--- src/rtl/adder_pipe.sv ---
// adder_pipe: pipelined WIDTH-bit add/subtract built from STAGES carry-chained
// slices of SW = WIDTH/STAGES bits, one slice per clock, valid/ready on both
// sides. Define ADDER_PIPE_OVF_EN to add the registered signed-overflow output ovf.
module adder_pipe #(
  parameter int unsigned WIDTH  = 8,
  parameter int unsigned STAGES = 2
) (
  input  logic             clk,
  input  logic             rst,
  input  logic             in_valid,
  output logic             in_ready,
  input  logic [WIDTH-1:0] a,
  input  logic [WIDTH-1:0] b,
  input  logic             cin,
  input  logic             sub,
  output logic             out_valid,
  input  logic             out_ready,
  output logic [WIDTH-1:0] sum,
  output logic             cout
`ifdef ADDER_PIPE_OVF_EN
  ,
  output logic             ovf
`endif
);

  localparam int unsigned SW = WIDTH / STAGES;

  logic                         stall;

  // Per-stage registers: valid, carry out of the slice just added, operand
  // skew copies (upper slices still to be added) and the growing result word.
  logic [STAGES-1:0]            vld_q, vld_d;
  logic [STAGES-1:0]            cy_q, cy_d;
  logic [STAGES-1:0][WIDTH-1:0] opa_q, opa_d;
  logic [STAGES-1:0][WIDTH-1:0] opb_q, opb_d;
  logic [STAGES-1:0][WIDTH-1:0] res_q, res_d;

  // What each stage sees at its input: the ports for stage 0, the previous
  // stage's registers otherwise.
  logic [STAGES-1:0]            src_v, src_c;
  logic [STAGES-1:0][WIDTH-1:0] src_a, src_b, src_r;
  logic [STAGES-1:0][SW:0]      slice;

  assign stall     = vld_q[STAGES-1] & ~out_ready;
  assign in_ready  = ~stall;
  assign out_valid = vld_q[STAGES-1];
  assign sum       = res_q[STAGES-1];
  assign cout      = cy_q[STAGES-1];

  // Route each stage's inputs; B is inverted once at entry for subtraction.
  always_comb begin
    src_v    = '0;
    src_c    = '0;
    src_a    = '0;
    src_b    = '0;
    src_r    = '0;
    src_v[0] = in_valid;
    src_c[0] = sub | cin;
    src_a[0] = a;
    src_b[0] = sub ? ~b : b;
    src_r[0] = '0;
    for (int unsigned k = 1; k < STAGES; k++) begin
      src_v[k] = vld_q[k-1];
      src_c[k] = cy_q[k-1];
      src_a[k] = opa_q[k-1];
      src_b[k] = opb_q[k-1];
      src_r[k] = res_q[k-1];
    end
  end

  // Slice adders: stage k adds bits [k*SW +: SW] with the chained carry.
  always_comb begin
    slice = '0;
    for (int unsigned k = 0; k < STAGES; k++) begin
      slice[k] = {1'b0, src_a[k][k*SW +: SW]} + {1'b0, src_b[k][k*SW +: SW]}
               + {{SW{1'b0}}, src_c[k]};
    end
  end

  // Advance the pipeline unless stalled; data registers only load on a valid
  // beat so the outputs keep their last value across bubbles.
  always_comb begin
    vld_d = vld_q;
    cy_d  = cy_q;
    opa_d = opa_q;
    opb_d = opb_q;
    res_d = res_q;
    if (!stall) begin
      for (int unsigned k = 0; k < STAGES; k++) begin
        vld_d[k] = src_v[k];
        if (src_v[k]) begin
          cy_d[k]                = slice[k][SW];
          opa_d[k]               = src_a[k];
          opb_d[k]               = src_b[k];
          res_d[k]               = src_r[k];
          res_d[k][k*SW +: SW]   = slice[k][SW-1:0];
        end
      end
    end
  end

  // Pipeline state registers with synchronous reset.
  always_ff @(posedge clk) begin
    if (rst) begin
      vld_q <= '0;
      cy_q  <= '0;
      opa_q <= '0;
      opb_q <= '0;
      res_q <= '0;
    end else begin
      vld_q <= vld_d;
      cy_q  <= cy_d;
      opa_q <= opa_d;
      opb_q <= opb_d;
      res_q <= res_d;
    end
  end

  // The last stage's operand copies have no consumer.
  logic unused_skew;
  assign unused_skew = ^{opa_q[STAGES-1], opb_q[STAGES-1]};

`ifdef ADDER_PIPE_OVF_EN
  logic ovf_q, ovf_d, msb_cin;

  // Carry into the MSB recovered from its sum bit; overflow is that XOR carry out.
  always_comb begin
    msb_cin = slice[STAGES-1][SW-1] ^ src_a[STAGES-1][WIDTH-1] ^ src_b[STAGES-1][WIDTH-1];
    ovf_d   = ovf_q;
    if (!stall && src_v[STAGES-1]) begin
      ovf_d = msb_cin ^ slice[STAGES-1][SW];
    end
  end

  // Overflow flag registered alongside the final result slice.
  always_ff @(posedge clk) begin
    if (rst) begin
      ovf_q <= 1'b0;
    end else begin
      ovf_q <= ovf_d;
    end
  end

  assign ovf = ovf_q;
`endif

endmodule

--- config.mk ---
export PLATFORM = ihp-sg13g2
export DESIGN_NAME = adder_pipe
export DESIGN_NICKNAME = d
export VERILOG_FILES = /design/src/rtl/adder_pipe.sv
export SDC_FILE = /design/constraint.sdc
export NUM_CORES = 1
export LEC_CHECK = 0
export BUFFER_PORTS_ARGS = -buffer_cell sg13g2_buf_2
export CAP_MARGIN = 20
export CORE_MARGIN = 20
export CORE_UTILIZATION = 55
export DETAILED_ROUTE_END_ITERATION = 10
export PLACE_DENSITY = 0.81
export SETUP_SLACK_MARGIN = 0.5
export SYNTH_ARGS = -nofsm -noshare
export SYNTH_HDL_FRONTEND = slang
export SYNTH_SLANG_ARGS = --single-unit
--- constraint.sdc ---
create_clock -name clk -period 1.1 [get_ports clk]
set_input_delay 0.055 -clock clk [delete_from_list [all_inputs] [get_ports clk]]
set_output_delay 0.055 -clock clk [all_outputs]
set_load 0.005 [all_outputs]
After elaboration in Yosys (flattened, before gate mapping). Cells that the tools add are included.

Register bits: 32. Bits of input ports: 22. Output and inout port bits: 11. Logic and storage cells: 19.

Add/subtract/negate cells: 4. Mux-type cells: 1. Bitwise operators: 5. Reductions and logical operators: 2.

Operators by type and width (count): $add 4x4->5 (2); $add 5x1->5 (2); $mux 8 (1); $not 8->8 (1); $reduce_and 2->1 (2); $not 1->1 (2); $and 1x1->1 (1); $or 1x1->1 (1).

Depth between registers and ports, before layout. Gate-level depths: netlist of the first run.

Word-level depth: 4. Gate-level depth with buffers: 7. Mapped depth without buffers: 6.

Least setup slack after synthesis of the first run. No wires, ideal clock.

Path type: flip-flop to flip-flop. From: register cy_q[0]. To: register cy_q[1]. Setup time: 119 ps. Arrival: 818 ps. Data required time: 981 ps. Setup slack: 163 ps. Cell stages (with the launch flop): 7. Path buffers: 0. Period minus slack after synthesis: 937 ps. Cell sequence: dfrbpq_1 > o21ai_1 > a21o_1 > nand2_1 > a221oi_1 > o21ai_1 > nor2b_1.

Cells in the longest elaborated chain, start to end: 1.

Ends and longest elaborated chain: start: declaration (line 33) `logic [STAGES-1:0] cy_q, cy_d;`; start signal: assignment (line 112) `cy_q <= cy_d;`; $add 5x1->5 (line 76) `+ {{SW{1'b0}}, src_c[k]};`.

No other way between the ends. A chain may end at the register's enable or synchronous reset.

Worst setup path after layout of the first run.
From: register opa_q[4] in the netlist's numbering. To: register res_q (netlist bit sum[7]).

Cells in the longest elaborated chain, start to end: 2.

Ends and longest elaborated chain: start: declaration (line 34) `logic [STAGES-1:0][WIDTH-1:0] opa_q, opa_d;`; start signal: assignment (line 113) `opa_q <= opa_d;`; $add 4x4->5 (line 75) `slice[k] = {1'b0, src_a[k][k*SW +: SW]} + {1'b0, src_b[k][k*SW +: SW]}`; $add 5x1->5 (line 76); end signal: assignment (line 115) `res_q <= res_d;`; end: declaration (line 36) `logic [STAGES-1:0][WIDTH-1:0] res_q, res_d;`.

No other way between the ends.

==> out/results.ini, run 1 <==
[clocking]
cts_buffers = 5
path_clk_slew_ns = 0.07
clockBufferDepth = 2
clock_latency_ns = 0.21
clock-sinks = 24
cts_tree = built
cts_root_buf = buf_2
htreeDepth = 2

[floorplanning]
die_area_um2 = 12000
die_h_um = 110
rows = 17
start_util_pct = 60.2
io_pins = 33
core_um2 = 4440
die_w_um = 110
nWellTaps = 0

[status]
status = completed

[placement]
place_congestion = 0.494
io_buffer_count = 32
hpwl_um = 3730

[worst_setup_path]
end_kind = flip-flop
cp_slowest_stage_delay_ns = 0.22
crit_type = flip-flop to flip-flop
cp-start-kind = flip-flop
crit_fanout = 4
critical_path.top_delay_family = compound AO/OA/AOI/OAI gates
cp.buffers_inverters = 0
worst_ep_required_time_ns = 1.19
cp_slowest_cell = dfrbpq_2
worstPathArrival_ns = 1.13
path_cells = o21ai_1 > a21o_2 > a21oi_2 > nor3_1 > nand3b_1 > a21oi_1

[layout]
multi_input_area_um2 = 1490
fill_cells = 167
finalNetCount = 283
layout_common_cells = 39 x buf_2, 26 x nand2_2, 24 x tiehi
fin_util_pct = 82.5
layout-drive-gt1-share_pct = 39.7
final_common_cell = buf_2
antenna_cells = 0
seq_area_um2 = 1190
syn2layout_area_growth_pct = 37.1

[sta]
setup_viol = 0
worst_slew_pin_slew_ns = 0.240
slew_violations = 0
fanout_violations = 0
slew_headroom_pct = 90.4
max_clock_freq_mhz = 961
finalCriticalPeriod_ns = 1.04
final.period_utilization_pct = 94.6
tns_ns = 0
hold_viol_final = 0
fin_skew_ns = 0.00873
rsz0062_at_grt = true

[global_routing]
grt_pass1_vias = 1390
grt_pass1_wl_um = 8000
globalRouteOverflowTotal = 0
grt_max_degree = 9
antenna_found_initial = 0
track_usage_pct = 5.87

[power]
p_leak_nw = 78.6
p_per_area_nw_per_um2 = 533
ir_worst_vdd_mv = 3.62
pwr-share-comb_pct = 18.7
p_seq_share_pct = 65.6
clockPowerShare_pct = 15.7
internal-power_mw = 1.55
switchingPower_uw = 403
swShare_pct = 20.6

[yosys]
synth_seq_cells = 24
netlist_area_um2 = 2670
syn_avg_cell_area_um2 = 14.6
yosys_warnings = 1
netlist_instances = 183
synth.distinct_cells = 24
yosysSeqAreaShare_pct = 44.0

[hold_path]
hold_path_class = input pin to flip-flop

[drt]
vias = 1435
dr.pass1.iters = 4
drtIter0Drc = 119
vias_per_cell = 5.48
drc_errors = 0
ant_nets = 0
wirelength_um = 5740
wire_per_inst_um = 21.9

[flow_run]
cap_violations = 0

## power groups by stage
stage / clock network, mW / registers [mW] / logic [mW]
4_1_cts: 0.310 / 1.27 / 0.301
5_1_grt: 0.343 / 1.28 / 0.395
2_1_floorplan: 0 / 1.29 / 0.221
3_3_place_gp: 0 / 1.29 / 0.253
6_report: 0.307 / 1.28 / 0.365
3_5_place_dp: 0 / 1.29 / 0.263
## logic make-up after synthesis
logic type / after synthesis / synth area share (%)
AO/OA/AOI/OAI: 42 / 14.8
buffers and inverters: 23 / 8.08
flip-flops: 24 / 44.0
other: 1 / 0.272
AND/OR/NAND/NOR: 72 / 21.5
XOR/XNOR: 21 / 11.4
## routing by layer
layer | vias up | track usage [%] | wire length (um)
Metal4 | 2 | 0 | 252
Metal1 | 747 | - | -
Metal3 | 40 | 8.42 | 2260
Metal5 | - | 0 | 4
Metal2 | 646 | 16.0 | 3220
## per-stage QoR
stage	hold WS, ns	cells	setup WS, ns	total power, mW	instance area [um^2]
after floorplan	0.114	206	0.199	1.51	3030
after global placement	0.201	231	0.162	1.54	3100
after detailed placement	0.205	231	0.124	1.56	3100
after CTS	0.0114	254	0.168	1.88	3380
after global routing	0.00736	262	0.00627	2.02	3660
final	0.0291	262	0.0592	1.95	3660
## final timing paths
check | start | end | slack (ns) | depth (start not counted)
max | opa_q[4] | sum[7] | 0.06 | 6
min | a[5] | opa_q[5] | 0.03 | 3
max reg2reg | opa_q[4] | sum[7] | 0.06 | 6
min reg2reg | sum[4] | sum[4] | 0.31 | 2
## cell usage after synthesis (all sizes together)
| cell | number | area (um^2) |
|---|---|---|
| a21o | 1 | 12.7 |
| a21oi | 25 | 227 |
| a221oi | 1 | 14.5 |
| a22oi | 3 | 32.5 |
| and2 | 2 | 18.1 |
| buf | 16 | 178 |
| dfrbpq | 24 | 1180 |
| inv | 7 | 38.1 |
| nand2 | 36 | 261 |
| nand2b | 4 | 36.3 |
| nand3b | 1 | 12.7 |
| nor2 | 14 | 102 |
| nor2b | 4 | 39.9 |
| nor3 | 8 | 72.6 |
| nor4 | 2 | 21.8 |
| o21ai | 12 | 109 |
| or2 | 1 | 9.07 |
| tiehi | 1 | 7.26 |
| xnor2 | 15 | 218 |
| xor2 | 6 | 87.1 |
## repair_timing
| item | in CTS | in global routing |
|---|---|---|
| hold endpoints to repair | 3 | 2 |
| hold buffers | 1 | 2 |
| pin swaps | 19 | 21 |
| setup buffers | 14 | 6 |
| setup endpoints to repair | 25 | 27 |
| gates resized for setup | 21 | 31 |
## sequential cells by signal (all words and copies together) (netlist names)
register  count
cy_q          2
opb_q         4
res_q         4
opa_q         4
vld_q         2
sum           8
## cell type report
cell class                 count  share of cell area (%)
multi-input combinational    135                    40.7
sequential                    24                    32.4
timing repair buffer          64                    19.3
tie                           24                    4.75
clock buffer                   8                    1.83
inverter                       7                    1.04
## tightest hold or removal path, delay by kind of cell
kind	cells	cell delay, ns
AOI/OAI and AO/OA	1	0.05
buffers and inverters	1	0.06
and+or+nand+nor	1	0.04
No activity file was read; power rests on OpenSTA's default activity.
==> run 2, diff against run 1 <==
--- a/config.mk
+++ b/config.mk
@@ -7,8 +7,8 @@
 export LEC_CHECK = 0
 export BUFFER_PORTS_ARGS = -buffer_cell sg13g2_buf_2
 export CAP_MARGIN = 20
-export CORE_MARGIN = 20
 export CORE_UTILIZATION = 55
+export CTS_BUF_LIST = sg13g2_buf_8
 export DETAILED_ROUTE_END_ITERATION = 10
 export PLACE_DENSITY = 0.81
 export SETUP_SLACK_MARGIN = 0.5
==> out/results.ini, run 2 (synthesis gave the netlist of run 1 again) <==
[status]
status = completed

[sta]
fin_skew_ns = 0.00134  ; -0.00739 ns
hold_viol_final = 0  ; unchanged
slew_headroom_pct = 89.3  ; -1.1 points
worst_slew_pin_slew_ns = 0.268  ; +0.0279 ns
timing.final.ws_setup_ns = 0.0185  ; -0.0406 ns
timing.hold.ws_ns = 0.0595  ; +0.0304 ns
slew_violations = 0  ; unchanged
fanout_violations = 0  ; unchanged
finalCriticalPeriod_ns = 1.08  ; +0.0406 ns
max_clock_freq_mhz = 925  ; -3.8%
rsz0062_at_grt = true
setup_viol = 0  ; unchanged
final.period_utilization_pct = 98.3  ; +3.7 points
tns_ns = 0  ; unchanged

[hold_path]
min-delay-start = rst
hold_depth = 2  ; -1
hold_path_class = input pin to flip-flop

[drt]
vias = 1521  ; +6.0%
ant_nets = 0  ; unchanged
dr.pass1.iters = 4  ; unchanged
drtIter0Drc = 139  ; +17%
wirelength_um = 6600  ; +15%
drt-metal2-wl_um = 3710  ; +15%
wl_metal4_um = 599  ; +140%
wire_per_inst_um = 24.8  ; +13%
wl_metal3_um = 2290  ; +1.1%
vias_per_cell = 5.72  ; +4.4%
drc_errors = 0  ; unchanged

[worst_setup_path]
worst_ep_required_time_ns = 1.12  ; -0.07 ns
r2r_cells = 9  ; +3
end_kind = flip-flop
crit_fanout = 2  ; -2
cp-start-kind = flip-flop
worstPathArrival_ns = 1.10  ; -0.03 ns
crit_type = flip-flop to flip-flop
r2r_start = opa_q[4]
critPathLaunch = opa_q[4]

[floorplanning]
nWellTaps = 0  ; unchanged
start_util_pct = 56.8  ; -3.3 points
die_w_um = 105  ; -4.6%
die_area_um2 = 11000  ; -8.9%
io_pins = 33  ; unchanged
die_h_um = 105  ; -4.6%
rows = 18  ; +1
core_um2 = 4700  ; +5.9%

[clocking]
clockBufferDepth = 2  ; unchanged
clock-sinks = 24  ; unchanged
cts_root_buf = buf_8
clock_latency_ns = 0.14  ; -0.07 ns
cts_buffers = 5  ; unchanged
htreeDepth = 2  ; unchanged
path_clk_slew_ns = 0.03  ; -0.04 ns
cts_tree = built

[layout]
layout-drive-gt1-share_pct = 44.7  ; +5.0 points
stdcell_count = 266  ; +1.5%
final_area_um2 = 3960  ; +8.2%
layout_common_cells = 34 x buf_2, 24 x tiehi, 23 x nand2_2
antenna_cells = 0  ; unchanged
finalNetCount = 287  ; +1.4%
fin_util_pct = 84.3  ; +1.8 points
syn2layout_area_growth_pct = 48.3
final_common_cell = buf_2
largest_register_ffs = 8  ; unchanged

[flow_run]
cap_violations = 0  ; unchanged

[placement]
dp.cells = 232  ; +0.43%
pre_cts_ws_ns = 0.0877  ; -0.0364 ns
placed_area_um2 = 3110  ; +0.29%
hpwl_um = 3810  ; +2.0%
io_buffer_count = 32  ; unchanged
place_congestion = 0.497  ; +0.73%

[power]
p_leak_nw = 85.5  ; +8.8%
ir_worst_vdd_mv = 4.02  ; +11%
finalPower_mw = 2.27  ; +16%
p_per_area_nw_per_um2 = 573  ; +7.6%

[global_routing]
track_usage_pct = 8.13  ; +2.3 points
grt_pass1_vias = 1480  ; +6.5%
grt_max_degree = 9  ; unchanged
globalRouteOverflowTotal = 0  ; unchanged
antenna_found_initial = 0  ; unchanged
grt_pass1_wl_um = 9490  ; +19%

## run 2: cell types whose count changed in the layout (fill, tap and decap cells not counted), sizes merged
| cell | delta |
|---|---|
| dlygate4sd3 | -3 |
| inv | +3 |
| buf | +4 |
## run 2: final cells by class
class / instances / area [um^2]
Clock buffer: 5 / 118
Clock inverter: 3 / 16.3
Fill cell: 165 / 740
Inverter: 7 / 41.7
Multi-Input combinational cell: 135 / 1530
Sequential cell: 24 / 1180
Tie cell: 24 / 174
Timing Repair Buffer: 68 / 900
## run 2: what timing repair did
item / CTS / global route
endpoints found under the setup margin: 25 / 25
hold buffers: 0 / 0
pin swaps: 31 / 19
setup buffers: 22 / 4
gates resized for setup: 47 / 36
## run 2: where the power goes
group | internal (mW) | switching, mW | total (mW)
Combinational | 0.217 | 0.205 | 0.422
Clock | 0.343 | 0.215 | 0.559
Sequential | 1.26 | 0.0353 | 1.29
## run 2: worst max-delay path: stages (launching register included)
cell,delay [ns]
dfrbpq_2,0.19
o21ai_1,0.17
buf_1,0.11
buf_1,0.07
buf_2,0.08
buf_8,0.07
nand2_2,0.05
xnor2_1,0.08
nand2_1,0.07
a21oi_1,0.07
## run 2: path summary, 6_finish.rpt
kind | slack (ns) | end
max reg2reg | 0.02 | sum[5]
max | 0.02 | sum[5]
min | 0.06 | res_q[2]
min reg2reg | 0.29 | sum[5]
## run 2: routing by layer
| metal | track usage [%] | share of wire [%] | vias up |
|---|---|---|---|
| Metal5 | 0 | 0 | - |
| Metal1 | - | - | 756 |
| Metal4 | 0.903 | 9.1 | 0 |
| Metal3 | 10.0 | 35 | 79 |
| Metal2 | 23.6 | 56 | 686 |
==> run 3, diff against run 2 <==
--- a/config.mk
+++ b/config.mk
@@ -10,7 +10,7 @@
 export CORE_UTILIZATION = 55
 export CTS_BUF_LIST = sg13g2_buf_8
 export DETAILED_ROUTE_END_ITERATION = 10
-export PLACE_DENSITY = 0.81
+export PLACE_DENSITY = 0.87
 export SETUP_SLACK_MARGIN = 0.5
 export SYNTH_ARGS = -nofsm -noshare
 export SYNTH_HDL_FRONTEND = slang
==> constraint.sdc (replaced) <==
create_clock -name clk -period 1.1 [get_ports clk]
set_input_delay 0.33 -clock clk [delete_from_list [all_inputs] [get_ports clk]]
set_output_delay 0.33 -clock clk [all_outputs]
set_load 0.005 [all_outputs]
==> out/results.ini, run 3 (synthesis gave the netlist of run 1 again) <==
[layout]
fin_util_pct = 86.5  ; +2.2 points
layout-drive-gt1-share_pct = 41.7  ; -3.0 points
syn2layout_area_growth_pct = 52.2
layout_common_cells = 39 x buf_1, 29 x buf_2, 24 x nand2_2, 24 x tiehi, 18 x a21oi_2
finalNetCount = 302  ; +5.2%
antenna_cells = 0  ; unchanged
final_common_cell = buf_1
final_area_um2 = 4070  ; +2.7%
largest_register_ffs = 8  ; unchanged

[sta]
fanout_violations = 0  ; unchanged
finalCriticalPeriod_ns = 1.05  ; -0.0354 ns
slew_headroom_pct = 91.0  ; +1.7 points
final.period_utilization_pct = 95.1  ; -3.2 points
slew_violations = 0  ; unchanged
timing.hold.ws_ns = 0.299  ; +0.240 ns
setup_viol = 0  ; unchanged
fin_skew_ns = 0.00139  ; +0.0000523 ns
worst_slew_pin_slew_ns = 0.226  ; -0.0416 ns
max_clock_freq_mhz = 956  ; +3.4%
timing.final.ws_setup_ns = 0.0539  ; +0.0354 ns
rsz0062_at_grt = true
hold_viol_final = 0  ; unchanged

[global_routing]
grt_pass1_wl_um = 8570  ; -9.7%
track_usage_pct = 7.06  ; -1.1 points
globalRouteOverflowTotal = 0  ; unchanged
antenna_found_initial = 0  ; unchanged
grt_pass1_vias = 1433  ; -3.2%
grt_max_degree = 9  ; unchanged

[clocking]
clockBufferDepth = 2  ; unchanged
path_clk_slew_ns = 0.03  ; about the same
cts_buffers = 5  ; unchanged
clock-sinks = 24  ; unchanged
cts_tree = built
cts_hold_buffers = 0  ; unchanged
clock_latency_ns = 0.14  ; about the same
htreeDepth = 2  ; unchanged
cts_root_buf = buf_8

[drt]
wire_per_inst_um = 19.9  ; -20%
dr.pass1.iters = 4  ; unchanged
vias = 1419  ; -6.7%
wirelength_um = 5540  ; -16%
drc_errors = 0  ; unchanged
drtIter0Drc = 84  ; -40%
ant_nets = 0  ; unchanged
vias_per_cell = 5.10  ; -11%

[placement]
place_congestion = 0.499  ; +0.28%
io_buffer_count = 32  ; unchanged
hpwl_um = 3700  ; -2.8%
pre_cts_ws_ns = -0.0723  ; -0.160 ns
placed_area_um2 = 3260  ; +4.7%

[floorplanning]
die_area_um2 = 11000  ; unchanged
die_h_um = 105  ; unchanged
io_pins = 33  ; unchanged
core_um2 = 4700  ; unchanged
die_w_um = 105  ; unchanged
rows = 18  ; unchanged
nWellTaps = 0  ; unchanged
start_util_pct = 56.8  ; unchanged

[worst_setup_path]
critPathLaunch = b[1]
r2r_start = cy_q[0]
cp-start-kind = input pin
worstPathArrival_ns = 1.06  ; -0.04 ns
end_kind = flip-flop
worst_ep_required_time_ns = 1.11  ; about the same
crit_fanout = 4  ; +2
crit_type = input pin to flip-flop

[hold_path]
min-delay-start = res_q[3]
hold_path_class = flip-flop to flip-flop

[power]
p_leak_nw = 82.3  ; -3.7%
p_per_area_nw_per_um2 = 546  ; -4.7%
ir_worst_vdd_mv = 3.78  ; -6.0%

[flow_run]
cap_violations = 0  ; unchanged

[status]
status = completed

==> run 3: cell count changes in the layout (fill, tap and decap cells not counted), sizes merged <==
cell and change:
inv -3, buf +15
==> run 3: worst paths after layout <==
path,end,slack (ns),cells past startpoint
worst max register to register,sum[6],0.10,7
worst min-delay path,sum[3],0.30,2
worst min register to register,sum[3],0.30,2
worst max-delay path,res_q[2],0.05,8
==> run 3: critical path: stages <==
cell	delay (ns)
buf_8	0.06
nor2_1	0.16
a21oi_2	0.06
a22oi_1	0.10
buf_1	0.10
xnor2_1	0.09
nand2_1	0.08
a21oi_1	0.07
==> run 3: final cells by class <==
type / instances / area (um^2)
clock buffer: 5 / 118
fill: 149 / 635
inverter: 7 / 38.1
multi-input combinational: 135 / 1540
sequential: 24 / 1190
tie: 24 / 174
timing repair buffer: 83 / 1010
==> run 3: metal layers <==
layer / part of all wire [%] / track usage [%] / routed length, um / vias up
Metal1: - / - / - / 784
Metal4: 5.0 / 0 / 279 / 0
Metal5: 0 / 0 / 0 / -
Metal2: 60 / 20.1 / 3310 / 586
Metal3: 35 / 9.59 / 1950 / 49
==> run 3: through the flow <==
stage | cells | TNS, ns | total power, mW
floorplan | 206 | 0 | 1.51
global placement | 246 | -0.0858 | 1.57
detailed placement | 246 | -0.187 | 1.58
CTS | 270 | 0 | 2.18
global route | 278 | 0 | 2.31
finish | 278 | 0 | 2.22
==> run 3: where the power goes <==
part	internal (mW)	total (mW)	switching [mW]
logic	0.213	0.402	0.188
clock network	0.335	0.531	0.196
registers	1.26	1.29	0.0298
==> run 3: what timing repair did <==
action,4_1_cts,5_1_grt
endpoints found under the setup margin,35,35
pin swaps,24,28
setup buffers,19,8
resized for setup,47,22
